==> src/rtl/i2c_ioexp_pkg.sv <==
// i2c_ioexp_pkg: shared types for the IO-expander word arbiter
package i2c_ioexp_pkg;
   localparam int IOEXP_WIDTH = 16;
   typedef enum logic [1:0] {IDLE, ACK, HOLD} state_t;
endpackage

==> src/rtl/rr_arbiter.sv <==
// rr_arbiter: round-robin grant among N requesters, pointer moves past each winner
module rr_arbiter #(
   parameter int N = 4,
   localparam int IW = (N > 1) ? $clog2(N) : 1
) (
   input  logic          clk,
   input  logic          reset,
   input  logic [N-1:0]  req,
   input  logic          advance,
   output logic [N-1:0]  grant_onehot,
   output logic [IW-1:0] grant_idx
);
   logic [IW-1:0] ptr;
   logic [IW-1:0] idx;
   logic          found;
   // first active requester at or after the pointer, scanning with wrap-around
   always_comb begin
      grant_idx = '0;
      idx = '0;
      found = 1'b0;
      for (int k = 0; k < N; k++) begin
         idx = IW'((int'(ptr) + k) % N);
         if (!found && req[idx]) begin
            grant_idx = idx;
            found = 1'b1;
         end
      end
      grant_onehot = found ? N'(1) << grant_idx : '0;
   end
   // pointer steps to the requester after the winner whenever a grant is taken
   always_ff @(posedge clk)
      if (reset) ptr <= '0;
      else if (advance) ptr <= (grant_idx == IW'(N - 1)) ? '0 : grant_idx + 1'b1;
endmodule

==> src/rtl/i2c_ioexp_arb.sv <==
// i2c_ioexp_arb: merges masked requester writes into the shared IO-expander word with a post-change hold
module i2c_ioexp_arb
   import i2c_ioexp_pkg::*;
#(
   parameter int               NUM_REQ     = 4,
   parameter int               WIDTH       = IOEXP_WIDTH,
   parameter int               HOLD_CYCLES = 65536,
   parameter logic [WIDTH-1:0] RESET_WORD  = '0
) (
   input  logic                     clk,
   input  logic                     reset,
   input  logic [NUM_REQ-1:0]       req,
   input  logic [NUM_REQ*WIDTH-1:0] wr_mask,
   input  logic [NUM_REQ*WIDTH-1:0] wr_data,
   output logic [NUM_REQ-1:0]       ack,
   output logic [WIDTH-1:0]         out,
   output logic                     upd,
   output logic                     busy
);
   localparam int IW = (NUM_REQ > 1) ? $clog2(NUM_REQ) : 1;
   localparam int CW = $clog2(HOLD_CYCLES + 1);

   state_t             state, state_nx;
   logic [CW-1:0]      cnt;
   logic [NUM_REQ-1:0] g_oh;
   logic [IW-1:0]      g_idx;
   logic               advance;
   logic [WIDTH-1:0]   mask_g, data_g, new_word;

   assign advance  = (state == IDLE) && |req;
   assign mask_g   = wr_mask[g_idx*WIDTH +: WIDTH];
   assign data_g   = wr_data[g_idx*WIDTH +: WIDTH];
   assign new_word = (out & ~mask_g) | (data_g & mask_g);
   assign busy     = state != IDLE;

   rr_arbiter #(.N(NUM_REQ)) u_arb (
      .clk          (clk),
      .reset        (reset),
      .req          (req),
      .advance      (advance),
      .grant_onehot (g_oh),
      .grant_idx    (g_idx)
   );

   // state register
   always_ff @(posedge clk) state <= reset ? IDLE : state_nx;

   // ACK lasts one cycle; HOLD follows only when the word actually changed (upd is high in ACK)
   always_comb begin
      state_nx = state;
      case (state)
         IDLE:    if (advance) state_nx = ACK;
         ACK:     state_nx = upd ? HOLD : IDLE;
         HOLD:    if (cnt == '0) state_nx = IDLE;
         default: state_nx = IDLE;
      endcase
   end

   // output word, ack/upd pulses and hold countdown, all registered at the granting edge
   always_ff @(posedge clk) begin
      if (reset) begin
         out <= RESET_WORD;
         ack <= '0;
         upd <= 1'b0;
         cnt <= '0;
      end else begin
         ack <= advance ? g_oh : '0;
         upd <= advance && (new_word != out);
         if (advance) out <= new_word;
         if (state == ACK) cnt <= CW'(HOLD_CYCLES - 1);
         else if (state == HOLD && cnt != '0) cnt <= cnt - 1'b1;
      end
   end
endmodule

==> config.mk <==
export PLATFORM = asap7
export DESIGN_NAME = i2c_ioexp_arb
export DESIGN_NICKNAME = d
export VERILOG_FILES = /design/src/rtl/i2c_ioexp_pkg.sv /design/src/rtl/rr_arbiter.sv /design/src/rtl/i2c_ioexp_arb.sv
export SDC_FILE = /design/constraint.sdc
export NUM_CORES = 1
export LEC_CHECK = 0
export BUFFER_PORTS_ARGS = -buffer_cell BUFx2_ASAP7_75t_R
export CAP_MARGIN = 20
export CORE_ASPECT_RATIO = 1.5
export CORE_MARGIN = 2
export CORE_UTILIZATION = 49
export CORNER = WC
export CTS_CLUSTER_SIZE = 25
export DETAILED_ROUTE_END_ITERATION = 10
export HOLD_SLACK_MARGIN = 10.0
export MAX_ROUTING_LAYER = M5
export PLACE_DENSITY = 0.79
export RECOVER_POWER = 50
export SLEW_MARGIN = 30
export SYNTH_ARGS = -nofsm -noshare
export SYNTH_HDL_FRONTEND = slang
export SYNTH_SLANG_ARGS = --single-unit
==> constraint.sdc <==
# times in ps, capacitances in fF
create_clock -name clk -period 595 [get_ports clk]
set_clock_uncertainty 15 [all_clocks]
set_input_delay 59.5 -clock clk [delete_from_list [all_inputs] [get_ports clk]]
set_output_delay 59.5 -clock clk [all_outputs]
set_load 0.5 [all_outputs]
==> results of run 1 <==
==> timing repair <==
action	4_1_cts	5_1_grt
setup endpoints to repair	1	1
setup buffers	7	1
endpoints found under the hold margin	0	0
hold buffers	0	0
pin swaps	9	3
gates cloned	4	0
gates resized for setup	14	2
==> final cells by class <==
cell class,count,share of cell area
clock buffer,7,0.01050
timing repair buffer,220,0.2011
sequential,42,0.1400
inverter,64,0.03234
tap,106,0.03535
multi-input combinational,396,0.5807
==> layer usage <==
| metal | up-vias | part of all wire | global-route usage |
|---|---|---|---|
| M3 | 449 | 0.50 | 0.2034 |
| M2 | 3328 | 0.30 | 0.1584 |
| M1 | 2462 | - | - |
| M6 | 0 | 0 | - |
| M5 | 0 | 0.095 | 0.05051 |
| M7 | - | 0 | - |
| M4 | 115 | 0.11 | 0.04028 |
==> worst register-to-register path: stages (launching register included) <==
cell and delay, ps:
DFFHQNx1 107, BUFx3 44, OR4x2 92, BUFx4f 54, AO31x2 32, AO33x2 59, AND3x1 28, OR4x1 57
OR5x1 76, OA31x2 38
==> layout by cell type (no fill, tap or decap), types with 3 or more instances in the layout <==
cell type and count:
AND3x1 35, XNOR2x2 3, AOI21x1 30, AOI211x1 15
AND5x1 5, AOI221x1 3, NAND3x1 7, AO32x1 8
OR3x1 10, AND4x1 56, BUFx6f 13, OA21x2 15
OR4x1 4, NOR2x1 8, BUFx10 3, AO33x2 4
BUFx2 192, INVx1 62, BUFx4f 3, AO221x1 6
OA211x2 33, AND2x2 18, AO21x1 24, XOR2x2 6
BUFx4 5, BUFx3 10, DFFHQNx1 42, AO31x2 12
OR5x1 3, NAND2x1 25, OAI21x1 8, AO211x2 47
==> worst paths after layout <==
| check | start | to | slack, ps | cells past startpoint |
|---|---|---|---|---|
| worst max-delay path | u_arb.ptr[0]$_SDFFE_PP0P_ | upd$_SDFF_PP0_ | -9 | 9 |
| worst min-delay path | reset | cnt[7]$_SDFFE_PP0P_ | 27 | 2 |
| worst min register to register | cnt[5]$_SDFFE_PP0P_ | cnt[5]$_SDFFE_PP0P_ | 84 | 2 |
| worst max register to register | u_arb.ptr[0]$_SDFFE_PP0P_ | upd$_SDFF_PP0_ | -9 | 9 |
==> synthesized netlist by cell type, drive strengths merged <==
cell,count,share of area
INV,64,0.040
BUF,63,0.072
AND4,56,0.081
AO211,47,0.15
DFFHQN,42,0.17
AND3,35,0.043
OA211,33,0.054
AOI21,30,0.049
AO21,25,0.031
NAND2,25,0.031
AND2,18,0.022
AOI211,15,0.037
OA21,15,0.022
AO31,12,0.040
OR3,10,0.012
AO32,8,0.013
NOR2,8,0.0099
OAI21,8,0.013
NAND3,7,0.016
AO221,6,0.012
XOR2,6,0.014
AND5,5,0.0082
OR4,5,0.0072
AO33,4,0.0082
AOI221,3,0.0086
OR5,3,0.0049
XNOR2,3,0.0068
NOR3,2,0.0045
OR2,2,0.0025
AO22,1,0.0019
AOI22,1,0.0021
OA31,1,0.0031
OAI22,1,0.0021
==> cells by family after synthesis <==
logic type | after synthesis
AOI/OAI and AO/OA | 210
xor gates and xnor gates | 9
buffers and inverters | 127
DFF | 42
and+or+nand+nor | 176
==> state kept, by name (all words and copies together), names as in the netlist <==
register,count
out,16
ack,4
cnt,17
state,2
upd,1
u_arb.ptr,2
==> power groups by stage <==
stage                     Clock, mW  Sequential [mW]  Combinational [mW]
after floorplan                   0           0.0923               0.176
after global placement            0           0.0941               0.215
after detailed placement          0           0.0943               0.218
after CTS                    0.0439           0.0917               0.223
after global routing         0.0461           0.0926               0.233
final                        0.0443           0.0918               0.225
==> impl_results.md, run 1 <==
* Status: finished with violations
* Failing checks: setup timing
* Final net count at around 860
* Routed Antenna Nets at 0
* Seq/Total Area, Yosys at 0.1729
* Top delay family on crit path: simple AND/OR/NAND/NOR gates
* CP startpoint kind: flop
* Ys Warns at 1
* Final Power at 0.3607 mW
* Min Clock Period, post-route at just over 600 ps
* P_sw at 0.1403 mW
* Max-Cap Viols at 0
* Clock latency on the worst-skew pair at around 80 ps
* Chip width at 13.82 um
* Area Overhead vs Synth at 23.49%
* CP Capture Type: flop
* Initial Util at 0.5091
* Hold WS at 27.33 ps
* Reg power frac at 0.255
* Fill count at 739
* Adder-Cell Fraction of Synth Area at 0
* CTS H-tree lvls at 2
* Final TNS setup at -9.453 ps
* Synthesized area at 70.82 um^2
* DRT Wirelength at 2.090 mm
* Simple-gate area share of the yosys netlist at 0.2425
* GRT Total Usage at 0.1211
* Compound-Gate Fraction of Synth Area at 0.4523
* Hold Violations, Final at 0
* Slew @ Worst Pin at 191.0 ps
* Sink Count at 42
* Final instance count without filler cells at 835
* CP bufs+invs at 2
* Core area at 139.1 um^2
* VDD IR max at 1845 uV
* Switch share at 0.3889
* CTS Buf Count at 5
* Fraction of layout cells with a size suffix above 1 at 0.5117
* Slowest CP cell: DFFHQNx1
* Chip height at approximately 19 um
* Clock-pin slew on the worst setup and hold paths at 39 ps
* Final Wtd Congestion at 0.6500
* Logic pwr share at 0.623
* M4 wire len at 229 um
* Largest net degree at the start of global routing at 39
* Antenna cells at 0
* Max-slew violation count at 0
* Setup violators final at 1
* Post-DP HPWL at 1.727 mm
* Clock root buffer: BUFx4
* Multi-input combinational cell area at a little over 50 um^2
* Clk network pwr share at 0.123
* Gr ovfl total at 0
* Sequential cell area at 12.25 um^2
* Delay of the slowest cell on the worst path at ~110 ps
* Yosys reg bits at 42
* Pint at 0.2194 mW
* Placed cell count at roughly 800
* Final period utilization at 1.016
* Clock tree buffer depth at 2
* Worst Path Arrival at 669 ps
* Number of global-route vias before repair at 6316
* 1st-iter DRT viols at 111
* RSZ-0062 raised after global routing: yes
* PwrDens at between 4000 and 5000 nW/um^2
* TritonRoute pass-1 iters at 4
* Pre-CTS setup slack at -14.65 ps
* Post-route cell area at 87.45 um^2
* Placed Area at 85.06 um^2
* Leakage at 962.2 nW
* Max_slew headroom at 0.4030
* Drt wl/cell at 2.503 um
* Fmax at 1654 MHz
* Vias per cell at 7.610
* Worst path required time at 660 ps
* Hold crit path type: primary input to flop
* Critical path, cell by cell: BUFx3, OR4x2, BUFx4f, AO31x2, AO33x2, AND3x1, OR4x1, OR5x1, OA31x2
* Crit Path Max Fanout at 9
* Syn Area/Cell at between 0.1 and 0.15 um^2
* Crit Path Class: flop to flop
* Core Util, Final at 0.6287
* Num rows at 53
* Port Buffers at 155
* Post-Synthesis Cells at 564
* Die ar. at 258.7 um^2
* Xor/xnor share of the synthesized area at 0.02038
* M3 WL at 1.040 mm
* TritonCTS clock tree: built
* Synthesized net count at about 700
* Final worst slack at -9.453 ps
* Vias at 6354
* First-pass GRT wire length at approximately 3.1 mm
* Post-synthesis cell type count at 37
* Largest family of logic cells by synthesized area: compound AO/OA/AOI/OAI gates
* Wl on M2 at 621 um
* I/O pin cnt at 156
* DRC violations left at 0
Note: power is estimated with default switching activity, not from simulation.
==> run 2: changes to the inputs <==
Settings changed: CELL_PAD_IN_SITES_DETAIL_PLACEMENT set to 1, CELL_PAD_IN_SITES_GLOBAL_PLACEMENT set to 1, CORE_UTILIZATION 49 to 38, PLACE_DENSITY 0.79 to unset, PLACE_DENSITY_LB_ADDON set to 0.1.
==> run 2 against run 1 <==
  * The flow still finishes with violations (setup timing)
  * Hold slack worse by 14 ps
  * Setup slack worse by 6.3 ps
  * Sequential power increased by 0.4%
  * Clock power is 12% lower
  * Final area rose by 3.3%
  * Critical path type unchanged
  * Largest cell class unchanged
==> impl_results.md, run 2 (synthesis gave the netlist of run 1 again) <==
* VDD IR max at 2060 uV (+12%)
* CTS H-tree lvls at 2 (unchanged)
* CTS Buf Count at 5 (unchanged)
* Antenna cells at 0 (unchanged)
* RSZ-0062 raised after global routing: yes
* Leakage at 1024 nW (+6.4%)
* DRT Wirelength at 2.502 mm (+20%)
* Max-slew violation count at 0 (unchanged)
* Post-DP HPWL at 2.042 mm (+18%)
* Fill count at 1305 (+77%)
* Hold Violations, Final at 0 (unchanged)
* I/O pin cnt at 156 (unchanged)
* DRC violations left at 0 (unchanged)
* Num rows at 61 (+15%)
* Chip width at 15.15 um (+9.6%)
* Max_slew headroom at 0.3928 (-0.01020)
* Fraction of layout cells with a size suffix above 1 at 0.5261 (+0.01444)
* PwrDens at 4101 nW/um^2 (-0.57%)
* Top Registers: cnt (17), out (16), ack (4)
* Final worst slack at -15.76 ps (-6.310 ps)
* Final net count at 880 (+2.0%)
* Slew @ Worst Pin at 194.3 ps (+3.263 ps)
* Initial Util at 0.3884 (-0.1207)
* Crit Path Max Fanout at 7 (-2)
* Pre-CTS setup slack at -22.37 ps (-7.722 ps)
* Hold crit path type: primary input to flop
* Min Clock Period, post-route at 610.8 ps (+6.310 ps)
* Largest net degree at the start of global routing at 24 (-38%)
* Delay of the slowest cell on the worst path at 107 ps (about the same)
* TritonCTS clock tree: built
* Vias at 6432 (+1.2%)
* Routed Antenna Nets at 0 (unchanged)
* Worst Path Arrival at 680 ps (+11 ps)
* Failing checks: setup timing
* Port Buffers at 155 (unchanged)
* CP Capture Type: flop
* Post-CTS Hold Buffers at 0 (unchanged)
* Top delay family on crit path: compound AO/OA/AOI/OAI gates
* CP startpoint kind: flop
* Hold WS at 13.42 ps (-13.90 ps)
* GRT Total Usage at 0.1188 (-0.002280)
* Clock latency on the worst-skew pair at 84 ps (+2 ps)
* TritonRoute pass-1 iters at 4 (unchanged)
* Clock root buffer: BUFx4
* Core area at 182.3 um^2 (+31%)
* Final period utilization at 1.026 (+0.01060)
* Largest register by flop count: cnt
* R2R setup slack at -16 ps (-6 ps)
* Clock tree buffer depth at 2 (unchanged)
* Status: finished with violations
* Chip height at 20.72 um (+11%)
* CP bufs+invs at 2 (unchanged)
* Fmax at 1637 MHz (-1.0%)
* Commonest non-fill, non-tap cell in the layout: BUFx2
* Sink Count at 42 (unchanged)
* Final Wtd Congestion at 0.6442 (-0.89%)
* Area Overhead vs Synth at 27.57%
* Post-route cell area at 90.34 um^2 (+3.3%)
* Max-Cap Viols at 0 (unchanged)
* Vias per cell at 7.402 (-2.7%)
* Setup violators final at 1 (unchanged)
* First-pass GRT wire length at 3.599 mm (+14%)
* Gr ovfl total at 0 (unchanged)
* Final Power at 0.3704 mW (+2.7%)
* Drt wl/cell at 2.879 um (+15%)
* Max FFs per register at 17 (unchanged)
* Clock-pin slew on the worst setup and hold paths at 42 ps (+4 ps)
* Placed Area at 86.08 um^2 (+1.2%)
* Commonest cells after routing, fill and taps aside: 196 x BUFx2, 62 x INVx1, 55 x AND4x1
* 1st-iter DRT viols at 152 (+37%)
* Die ar. at 313.8 um^2 (+21%)
* Slowest CP cell: DFFHQNx1
* Critical path, cell by cell: AND3x1, AOI221x1, BUFx10, BUFx3, AND4x1, AO211x2, OA211x2, AO32x1, OR5x1, OA31x2
* Number of global-route vias before repair at 6444 (+2.0%)
* Crit Path Class: flop to flop
* Worst path required time at 664 ps (+4 ps)
-- run 2: tightest hold or removal path, stage by stage --
cell and delay, ps:
BUFx2 22, INVx1 13, AND2x2 40
-- run 2: what timing repair did --
item	CTS	global route
gates cloned	5	3
resized for setup	21	13
hold endpoints to repair	0	0
setup buffers	12	5
endpoints found under the setup margin	1	1
pin swaps	8	12
-- run 2: final cells by class --
| class | instances | area (um^2) | area share |
|---|---|---|---|
| Multi-Input combinational cell | 395 | 50.71 | 0.5613 |
| Inverter | 64 | 2.829 | 0.03131 |
| Clock buffer | 5 | 0.5103 | 0.005649 |
| Tap cell | 122 | 3.558 | 0.03938 |
| Timing Repair Buffer | 238 | 20.24 | 0.2240 |
| Sequential cell | 42 | 12.25 | 0.1356 |
| Clock inverter | 3 | 0.2479 | 0.002744 |
-- run 2: through the flow --
stage	utilization	cells	TNS, ps
after floorplan	-	564	0
after global placement	0.4721	837	-10.14
after detailed placement	0.4721	837	-22.37
after CTS	0.4896	862	-3.040
after global routing	0.4955	869	-24.75
final	0.4955	869	-15.76
-- run 2: worst paths after layout --
check / end / startpoint / depth (start not counted)
worst max-delay path: upd$_SDFF_PP0_ / u_arb.ptr[0]$_SDFFE_PP0P_ / 10
worst min-delay path: state[0]$_SDFFE_PP0P_ / reset / 3
worst min register to register: out[7]$_SDFFE_PP0P_ / out[7]$_SDFFE_PP0P_ / 2
worst max register to register: upd$_SDFF_PP0_ / u_arb.ptr[0]$_SDFFE_PP0P_ / 10
-- run 2: report_power, final --
group	total (mW)	leakage, nW	switching (mW)	internal [mW]
Clock	0.0390	12.1	0.0250	0.0140
Sequential	0.0922	117	0.0100	0.0821
Combinational	0.239	895	0.116	0.122
Total	0.370	1020	0.151	0.218
-- run 2: layer usage --
metal  global-route usage  wire length [um]  up-vias
M2                 0.1581               782     3467
M5                0.03953               182        0
M6                      -                 0        0
M1                      -                 -     2495
M3                 0.2147              1355      352
M4                0.02587               182      118
M7                      -                 0        -
